===== config.mk =====
export PLATFORM = ihp-sg13g2
export DESIGN_NAME = mem_access_unit
export DESIGN_NICKNAME = d
export VERILOG_FILES = /design/src/rtl/cpu_pkg.sv /design/src/rtl/mem_access_unit_wait_timer.sv /design/src/rtl/mem_access_unit.sv
export SDC_FILE = /design/constraint.sdc
export NUM_CORES = 1
export LEC_CHECK = 0
export BUFFER_PORTS_ARGS = -buffer_cell sg13g2_buf_2
export CAP_MARGIN = 20
export CORE_ASPECT_RATIO = 1.1
export CORE_MARGIN = 24
export CORE_UTILIZATION = 50
export CTS_BUF_LIST = sg13g2_buf_2 sg13g2_buf_4 sg13g2_buf_8
export DETAILED_ROUTE_END_ITERATION = 6
export PLACE_DENSITY_LB_ADDON = 0.08
export SYNTH_ARGS = -nofsm -noshare
export SYNTH_HDL_FRONTEND = slang
export SYNTH_SLANG_ARGS = --single-unit

===== constraint.sdc =====
create_clock -name clk -period 2.8 [get_ports clk]
set_input_delay 0.42 -clock clk [delete_from_list [all_inputs] [get_ports clk]]
set_output_delay 0.42 -clock clk [all_outputs]
set_load 0.005 [all_outputs]

===== src/rtl/cpu_pkg.sv =====
// Shared types and constants for the memory access stage.
package cpu_pkg;

   typedef enum logic [1:0] {
      IDLE = 2'd0,
      REQ  = 2'd1,
      DONE = 2'd2,
      ERR  = 2'd3
   } mem_state_t;

   localparam logic [1:0] WORD_ALIGN_MASK = 2'b11;

   // Wide enough for any TIMEOUT in 1..255.
   localparam int TIMER_W = 8;

   function automatic logic is_word_aligned(input logic [1:0] addr_lsb);
      return (addr_lsb & WORD_ALIGN_MASK) == 2'b00;
   endfunction

endpackage


===== src/rtl/mem_access_unit_wait_timer.sv =====
// Wait-cycle counter for an outstanding memory request; tc_o flags the last allowed cycle.
module wait_timer #(
   parameter int TIMEOUT = 15
) (
   input  logic clk,
   input  logic reset,
   input  logic clear_i,
   input  logic inc_i,
   output logic tc_o
);
   import cpu_pkg::*;

   localparam logic [TIMER_W-1:0] TC_VAL = TIMER_W'(TIMEOUT - 1);

   logic [TIMER_W-1:0] cnt_q;
   logic [TIMER_W-1:0] cnt_d;

   always_comb begin
      cnt_d = cnt_q;
      if (clear_i) begin
         cnt_d = '0;
      end else if (inc_i) begin
         cnt_d = cnt_q + TIMER_W'(1);
      end
   end

   always_ff @(posedge clk) begin
      if (reset) begin
         cnt_q <= '0;
      end else begin
         cnt_q <= cnt_d;
      end
   end

   assign tc_o = (cnt_q == TC_VAL);

endmodule


===== src/rtl/mem_access_unit.sv =====
// Memory access stage: MAR/MDR plus a req/ack handshake FSM with bounded wait.
// Every output comes straight from a flop; next values are computed one cycle ahead.
module mem_access_unit #(
   parameter int WIDTH   = 32,
   parameter int TIMEOUT = 15
) (
   input  logic             clk,
   input  logic             reset,
   input  logic             marEn,
   input  logic [WIDTH-1:0] addrIn,
   input  logic             mdrEn,
   input  logic [WIDTH-1:0] dataIn,
   input  logic             rd,
   input  logic             wr,
   output logic [WIDTH-1:0] mdrOut,
   output logic             memDone,
   output logic             memErr,
   output logic             busy,
   output logic [WIDTH-1:0] memAddr,
   output logic [WIDTH-1:0] memWdata,
   input  logic [WIDTH-1:0] memRdata,
   output logic             memReq,
   output logic             memWe,
   input  logic             memAck
);
   import cpu_pkg::*;

   mem_state_t       state_q, state_d;
   logic [WIDTH-1:0] mar_q, mar_d;
   logic [WIDTH-1:0] mdr_q, mdr_d;
   logic             we_q, we_d;
   logic             req_q, req_d;
   logic             done_q, done_d;
   logic             err_q, err_d;
   logic             busy_q, busy_d;
   logic             tmr_clear;
   logic             tmr_inc;
   logic             tmr_tc;

   wait_timer #(
      .TIMEOUT(TIMEOUT)
   ) u_wait_timer (
      .clk    (clk),
      .reset  (reset),
      .clear_i(tmr_clear),
      .inc_i  (tmr_inc),
      .tc_o   (tmr_tc)
   );

   always_comb begin
      state_d   = state_q;
      mar_d     = mar_q;
      mdr_d     = mdr_q;
      we_d      = we_q;
      tmr_clear = 1'b0;
      tmr_inc   = 1'b0;

      unique case (state_q)
         IDLE: begin
            if (marEn) begin
               mar_d = addrIn;
            end
            if (mdrEn) begin
               mdr_d = dataIn;
            end
            // The start decision looks at the MAR already held, not at addrIn.
            if (rd && wr) begin
               state_d = ERR;
            end else if (rd || wr) begin
               if (is_word_aligned(mar_q[1:0])) begin
                  state_d   = REQ;
                  we_d      = wr;
                  tmr_clear = 1'b1;
               end else begin
                  state_d = ERR;
               end
            end
         end
         REQ: begin
            // An ack on the final allowed wait cycle still completes the access.
            if (memAck) begin
               state_d = DONE;
               if (!we_q) begin
                  mdr_d = memRdata;
               end
            end else if (tmr_tc) begin
               state_d = ERR;
            end else begin
               tmr_inc = 1'b1;
            end
         end
         DONE:    state_d = IDLE;
         ERR:     state_d = IDLE;
         default: state_d = IDLE;
      endcase

      req_d  = (state_d == REQ);
      done_d = (state_d == DONE);
      err_d  = (state_d == ERR);
      busy_d = (state_d != IDLE);
   end

   always_ff @(posedge clk) begin
      if (reset) begin
         state_q <= IDLE;
         mar_q   <= '0;
         mdr_q   <= '0;
         we_q    <= 1'b0;
         req_q   <= 1'b0;
         done_q  <= 1'b0;
         err_q   <= 1'b0;
         busy_q  <= 1'b0;
      end else begin
         state_q <= state_d;
         mar_q   <= mar_d;
         mdr_q   <= mdr_d;
         we_q    <= we_d;
         req_q   <= req_d;
         done_q  <= done_d;
         err_q   <= err_d;
         busy_q  <= busy_d;
      end
   end

   assign mdrOut   = mdr_q;
   assign memAddr  = mar_q;
   assign memWdata = mdr_q;
   assign memReq   = req_q;
   assign memWe    = we_q;
   assign memDone  = done_q;
   assign memErr   = err_q;
   assign busy     = busy_q;

endmodule


==> results of run 1 <==
[path summary, 6_finish.rpt]
| kind | end | from | slack, ps |
|---|---|---|---|
| setup / recovery | mdrOut[5] | memWe | 1360 |
| hold / removal | memWe | reset | 240 |
| setup reg to reg | mdrOut[5] | memWe | 1360 |
| hold reg to reg | memAddr[28] | memAddr[28] | 300 |
[per-layer routing]
layer	track usage (%)	part of all wire [%]	vias to the layer above	wire length, um
Metal1	-	-	2013	-
Metal2	21.21	54	1583	9954
Metal3	13.11	45	33	8168
Metal4	0.09241	1.1	0	207
Metal5	0	0	-	0
[cells in the mapped netlist, types with 2 or more instances]
master and n:
o21ai_1 3, nand2_1 71, nor2_1 31, or2_1 34, nor3_2 30, dfrbpq_1 79, nor2_2 11, nand2b_1 35
inv_1 6, nor3_1 9, xnor2_1 6, buf_8 8, nand3_1 2, and2_1 2, buf_2 4, buf_1 50
a21oi_1 67, nor4_1 3
[registers in the layout, indices dropped and copies added, names as in the netlist]
signal and count:
memAddr 32, memDone 1, memWe 1, state_q 2, busy 1, mdrOut 32
u_wait_timer.cnt_q 8, memErr 1, memReq 1
[area by class of cell]
class / count / area (sq um) / share of cell area, %
inverter: 6 / 32.66 / 0.3263
tie: 79 / 573.4 / 5.728
sequential: 79 / 3870 / 38.66
multi-input combinational: 315 / 3005 / 30.02
timing repair buffer: 243 / 2132 / 21.30
clock inverter: 1 / 5.443 / 0.05438
clock buffer: 17 / 391.9 / 3.915
[cells by family after synthesis]
family | count (synthesis) | share of synthesized area, %
simple gates | 235 | 29.57
other cells | 1 | 0.09655
xor+xnor | 7 | 1.352
compound gates | 72 | 8.810
mux | 1 | 0.2414
buf+inv | 69 | 8.448
flops | 79 | 51.48
[power by group]
group | switching [mW] | internal [mW] | total, mW
Combinational | 0.230 | 0.210 | 0.440
Clock | 0.283 | 0.431 | 0.714
Sequential | 0.0464 | 1.66 | 1.71
[stage by stage]
stage               total power, mW  area (sq um)
global placement              2.153          9613
floorplan                     1.978          8083
detailed placement            2.166          9613
finish                        2.860         10010
global route                  2.975         10010
CTS                           2.885         10010
==> flow_summary.toml, run 1 <==
[clock_tree]
cts_buffers = 17
htree_levels = 4
cts_tree = "built"
cts-resized-gates = 0
numClockSinks = 79
clockBufferDepth = 2
cts_setup_buffers = 0
clkTransAtPathRegs_ps = 30
cts_hold_buf = 0
root_buffer = "buf_4"
insertion_delay_ps = 330

[run_status]
violations = "max-fanout violations"
outcome = "finished with violations"

[detailed_routing]
drc_errors = 0
drt_iter0_drc = 138
via_per_inst = 4.904
vias = 3629
routedWlPerCell_um = 24.77
drt-pass1-iter-count = 4
antenna_left = 0
wirelength_mm = 18.33

[placement]
place_inst = 722
place_congestion = 0.5833
place_hpwl_mm = 15.51
io_buffers = 203
pre_cts_ws_ps = 1053

[cells_and_area]
layoutNonFillerInstCount = 740
drive_gt1_share_pct = 35.81
nets = 844
diodes = 0
layout_common_cells = "buf_2, dfrbpq_1, tiehi"
final_common_cell = "buf_2"
synthToLayoutAreaGrowth_pct = 33.16
fillCellCount = 761
fin_util_pct = 68.80

[timing]
hold_viol = 0
drv_fanout = 1
finalCritPeriodShare_pct = 51.59
whs_ps = 243.6
worstMarginPinSlew_ps = 258.9
period_needed_ps = 1444
worst_slack_ps = 1356
fin_skew_ps = 2.568
relSlewSlack_pct = 89.68
slew_viol_final = 0
fmax_ghz = 0.6923
tns_ps = 0
rsz0062_at_grt = "no"
setup_viol = 0

[setup_path]
cp-start-kind = "register"
slowest_stage = "nand3b_1"
end_kind = "register"
critPathBufInv = 4
crit_cells = 8
cp_cell_sequence = "nand3b_1 -> buf_1 -> buf_1 -> buf_1 -> buf_1 -> or2_1 -> a21oi_1 -> nor3_2"
worstSetupPathType = "register to register"
critPathMostFrequentCell = "buf_1"
crit_family = "buffers and inverters"
ff2ff_path_depth = 8
cp.required_ps = 3010
crit_path_max_fanout = 8
max_stage_delay_ps = 270
arrival_ps = 1660

[global_route]
grtUsageTotal_pct = 8.396
overflow = 0
grt_max_degree = 17
antenna_found_initial = 0
grt_pass1_vias = 3890
grt_pass1_wl_mm = 26.90

[die]
die_h_um = 176.6
die_area_sq_mm = 0.02912
coreArea_sq_mm = 0.01455
top_level_ports = 204
row_count = 33
tap_cells = 0
die_w_um = 164.9
start_util_pct = 51.66

[logic_synthesis]
ys_warn_count = 1
netlist_area_sq_mm = 0.007517
ys_top_cells_by_area = "dfrbpq_1, a21oi_1, nand2_1"
syn_inst = 464
ys_seq_area_share_pct = 51.48
syn_area_per_cell_sq_um = 16.20
synth_top_cell_by_area = "dfrbpq_1"
ys_types = 31
synth_top_area_share_pct = 51.48
synth-seq-cells = 79
ys.flop_type = "dfrbpq_1"

[min_path]
worstHoldPathCells = 2
hold_class = "input pin to register"

[power_and_ir_drop]
leakage_nw = 337.4
vdd.ir_drop.worst_mv = 4.472
power_density_mw_per_mm2 = 285.7

[run]
maxCapViolCount = 0
Note: power is estimated with default switching activity, not from simulation.
==> run 2, diff against run 1 <==
==> constraint.sdc (replaced) <==
create_clock -name clk -period 1.35 [get_ports clk]
set_input_delay 0.2025 -clock clk [delete_from_list [all_inputs] [get_ports clk]]
set_output_delay 0.2025 -clock clk [all_outputs]
set_load 0.005 [all_outputs]
==> run 2 against run 1 <==
  * The run still ends with max-fanout violations unresolved
  * Clock-buffer cell count is the same
  * First-iteration DRC count fell by 4.3%
  * Clock skew increased by 2.4 ps
  * Critical path depth decreased by 3
  * Worst setup slack got worse by 1100 ps
  * Critical path type unchanged
  * Critical endpoint is now memAddr[2]
  * Largest cell class unchanged
==> flow_summary.toml, run 2 (synthesized netlist as in run 1, its figures left out) <==
[power_and_ir_drop]
p_int_mw = 4.792
comb_power_share_pct = 15.9
p_total_mw = 5.979
power_frac_seq_pct = 59.2
power_density_mw_per_mm2 = 591.6
clkPwrFrac_pct = 25.0
swShare_pct = 19.84
leakage_nw = 327.9
vdd.ir_drop.worst_mv = 8.575
switchingPower_mw = 1.186

[die]
die_w_um = 164.9
start_util_pct = 51.66
tap_cells = 0
top_level_ports = 204
die_area_sq_mm = 0.02912
row_count = 33
die_h_um = 176.6
coreArea_sq_mm = 0.01455

[cells_and_area]
multi_input_area_sq_mm = 0.003005
final_common_cell = "buf_2"
fillCellCount = 778
diodes = 0
drive_gt1_share_pct = 36.10
layout_common_cells = "buf_2, dfrbpq_1, tiehi"
synthToLayoutAreaGrowth_pct = 34.44
final-seq-area_sq_mm = 0.003870
nets = 852

[global_route]
grt_pass1_wl_mm = 28.36
grtUsageTotal_pct = 8.881
grt_max_degree = 17
antenna_found_initial = 0
overflow = 0
grt_pass1_vias = 3982

[clock_tree]
clockBufferDepth = 2
cts_setup_buffers = 0
root_buffer = "buf_4"
htree_levels = 4
cts_buffers = 17
cts_hold_buf = 0
cts-resized-gates = 0
numClockSinks = 79
insertion_delay_ps = 330
clkTransAtPathRegs_ps = 30
cts_tree = "built"

[timing]
fin_skew_ps = 4.947
rsz0062_at_grt = "no"
whs_ps = 38.19
finalCritPeriodShare_pct = 82.87
slew_viol_final = 0
tns_ps = 0
period_needed_ps = 1119
worst_slack_ps = 231.2
relSlewSlack_pct = 89.81
worstMarginPinSlew_ps = 255.6
drv_fanout = 1
fmax_ghz = 0.8938
setup_viol = 0
hold_viol = 0

[setup_path]
arrival_ps = 1320
r2r-start = "state_q[0]"
end_kind = "register"
crit_family = "simple AND/OR/NAND/NOR gates"
ff2ff_path_depth = 5
cp.required_ps = 1550
cp-start-kind = "register"
max_stage_delay_ps = 220
crit_path_max_fanout = 8
r2r-end = "memAddr[2]"
worstSetupPathType = "register to register"
slowest_stage = "and2_1"
critPathBufInv = 1
cp_cell_sequence = "nor2_1 -> and2_1 -> buf_1 -> nand2_1 -> a21oi_1"
rrSetupSlack_ps = 230

[detailed_routing]
vias = 3754
via_per_inst = 5.019
routedWlPerCell_um = 25.69
drt-pass1-iter-count = 4
wirelength_mm = 19.22
antenna_left = 0
drc_errors = 0
drt_iter0_drc = 132

[run_status]
violations = "max-fanout violations"
outcome = "finished with violations"

[min_path]
min_from = "addrIn[26]"
hold_class = "input pin to register"
hold_end = "memAddr[26]"
worstHoldPathCells = 3

[placement]
place_hpwl_mm = 16.12
place_congestion = 0.5795
io_buffers = 203
pre_cts_ws_ps = 163.7

[run]
maxCapViolCount = 0
-- run 2: per-stage QoR --
stage	cells	cell area [sq um]	utilization, %
detailed placement	730	9709	66.73
CTS	748	10110	69.46
global route	748	10110	69.46
finish	748	10110	69.46
global placement	730	9709	66.73
floorplan	542	8083	-
-- run 2: worst min-delay path, cell delays in order --
cell and delay (ps):
buf_2 60, nand2_1 30, a21oi_1 50
-- run 2: worst max path at each step --
stage,from,endpoint,slack [ps],depth (start not counted)
floorplan,state_q[0],mdrOut[0],410,7
global placement,memAck,mdrOut[18],230,7
detailed placement,memAck,mdrOut[17],160,7
CTS,state_q[1],mdrOut[27],210,5
global route,state_q[1],mdrOut[27],110,5
finish,state_q[0],memAddr[2],230,5
-- run 2: area by class of cell --
type / instances / share of cell area [%]
Multi-Input combinational cell: 315 / 29.73
Sequential cell: 79 / 38.29
Clock buffer: 17 / 3.878
Tie cell: 79 / 5.673
Clock inverter: 1 / 0.05386
Inverter: 6 / 0.3232
Timing Repair Buffer: 251 / 22.05
-- run 2: layer usage --
layer / vias up / global-route usage (%) / wire [um]
Metal1: 2034 / - / -
Metal5: - / 0 / 0
Metal2: 1666 / 22.49 / 10300
Metal4: 0 / 0.2310 / 361
Metal3: 54 / 13.72 / 8557
-- run 2: power groups by stage --
stage	clock [mW]	sequential, mW	combinational (mW)
finish	1.49	3.54	0.948
global route	1.63	3.55	1.05
CTS	1.53	3.54	0.957
detailed placement	0	3.57	0.952
global placement	0	3.56	0.926
floorplan	0	3.55	0.553
==> run 3, diff against run 2 <==
==> constraint.sdc (replaced) <==
create_clock -name clk -period 1.1 [get_ports clk]
set_input_delay 0.165 -clock clk [delete_from_list [all_inputs] [get_ports clk]]
set_output_delay 0.165 -clock clk [all_outputs]
set_load 0.005 [all_outputs]
==> run 3 against run 2 <==
  * Hold slack got worse by 26 ps
  * Die area did not move
  * Highest routed layer unchanged
  * Critical path type unchanged
  * Non-clock buffer count rose by 28
  * Sequential share of layout area fell by 1.6 points
  * The flow still finishes with violations (max-fanout violations)
  * Largest power group unchanged
  * Register-to-register slack got worse by 140 ps
  * Wire length rose by 1.8%
  * Worst setup slack got worse by 140 ps
  * First-iteration DRC count rose by 55%
==> flow_summary.toml, run 3 (synthesized netlist as in run 1, its figures left out) <==
[clock_tree]
clkTransAtPathRegs_ps = 30
cts_buffers = 17
root_buffer = "buf_4"
numClockSinks = 79
clockBufferDepth = 2
insertion_delay_ps = 330
htree_levels = 4
cts_tree = "built"

[setup_path]
slowest_stage = "dfrbpq_2"
cp_cell_sequence = "nand3b_1 -> buf_4 -> buf_2 -> buf_4 -> or2_1 -> a21oi_1 -> nor3_2"
cp-start-kind = "register"
end_kind = "register"
max_stage_delay_ps = 210
arrival_ps = 1220
cp.required_ps = 1310
worstSetupPathType = "register to register"
crit_path_max_fanout = 8
critPathMostFrequentCell = "buf_4"

[global_route]
antenna_found_initial = 0
grt_pass1_vias = 4027
overflow = 0
grt_pass1_wl_mm = 28.37
grt_max_degree = 17
grtUsageTotal_pct = 8.881

[detailed_routing]
maxUsedRoutingLayer = "Metal4"
via_per_inst = 4.863
drt_iter0_drc = 205
vias = 3774
wl_metal2_mm = 10.96
drt-pass1-iter-count = 4
wirelength_mm = 19.57
routedWlPerCell_um = 25.22
wl_metal3_mm = 8.396
antenna_left = 0
dr_wl_metal4_um = 217
drc_errors = 0

[power_and_ir_drop]
power_density_mw_per_mm2 = 702.3
p_total_mw = 7.416
leakage_nw = 326.1
vdd.ir_drop.worst_mv = 13.31

[cells_and_area]
drive_gt1_share_pct = 37.37
final-seq-area_sq_mm = 0.003872
layout_common_cells = "buf_2, tiehi, dfrbpq_1"
nets = 880
synthToLayoutAreaGrowth_pct = 40.48
final_common_cell = "buf_2"
multi_input_area_sq_mm = 0.003005
diodes = 0
fillCellCount = 670

[timing]
worstMarginPinSlew_ps = 249.9
setup_viol = 0
period_needed_ps = 1010
fin_skew_ps = 5.000
relSlewSlack_pct = 90.04
slew_viol_final = 0
tns_ps = 0
fmax_ghz = 0.9900
finalCritPeriodShare_pct = 91.83
rsz0062_at_grt = "no"
hold_viol = 0
drv_fanout = 1

[die]
die_area_sq_mm = 0.02912
row_count = 33
die_h_um = 176.6
top_level_ports = 204
start_util_pct = 51.66
coreArea_sq_mm = 0.01455
tap_cells = 0
die_w_um = 164.9

[run]
maxCapViolCount = 0

[run_status]
violations = "max-fanout violations"
outcome = "finished with violations"

[min_path]
hold_class = "input pin to register"

[placement]
io_buffers = 203
place_hpwl_mm = 15.88
place_congestion = 0.5795
[run 3: final timing paths]
kind / slack [ps] / startpoint / endpoint / cells past startpoint
min reg2reg: 300 / memAddr[5] / memAddr[5] / 2
max reg2reg: 90 / state_q[0] / mdrOut[18] / 7
max: 90 / state_q[0] / mdrOut[18] / 7
min: 10 / reset / state_q[1] / 2
[run 3: area by class of cell]
class / count / area share, %
Clock buffer: 17 / 3.711
Clock inverter: 1 / 0.05155
Inverter: 6 / 0.3093
Multi-Input combinational cell: 315 / 28.45
Sequential cell: 79 / 36.67
Tie cell: 79 / 5.430
Timing Repair Buffer: 279 / 25.38
[run 3: what timing repair did]
item	4_1_cts	5_1_grt
setup endpoints to repair	0	51
hold buffers	15	3
resized for setup	0	8
setup buffers	0	7
hold endpoints to repair	15	3
[run 3: layer usage]
metal | track usage (%) | up-vias
Metal2 | 22.78 | 1650
Metal5 | 0 | -
Metal4 | 0.09241 | 0
Metal3 | 13.60 | 41
Metal1 | - | 2083
[run 3: per-stage QoR]
stage	cells	util (%)	hold WS, ps	worst slack [ps]	area (sq um)
after global routing	776	72.58	0.08604	9.598	10560
after detailed placement	733	67.07	289.4	29.03	9758
after global placement	733	67.07	284.5	59.11	9758
final	776	72.58	11.90	89.92	10560
after floorplan	542	-	270.8	164.6	8083
after CTS	766	71.48	0.5305	26.34	10400
[run 3: power breakdown]
part	switching, mW	internal, mW
clock	0.719	1.10
sequential	0.123	4.23
combinational	0.612	0.639
[run 3: critical path: cells and delay by family (launching register included)]
kind,cells,cell delay [ps]
buf+inv,3,300
simple gates,3,270
flops,1,210
compound gates,1,100
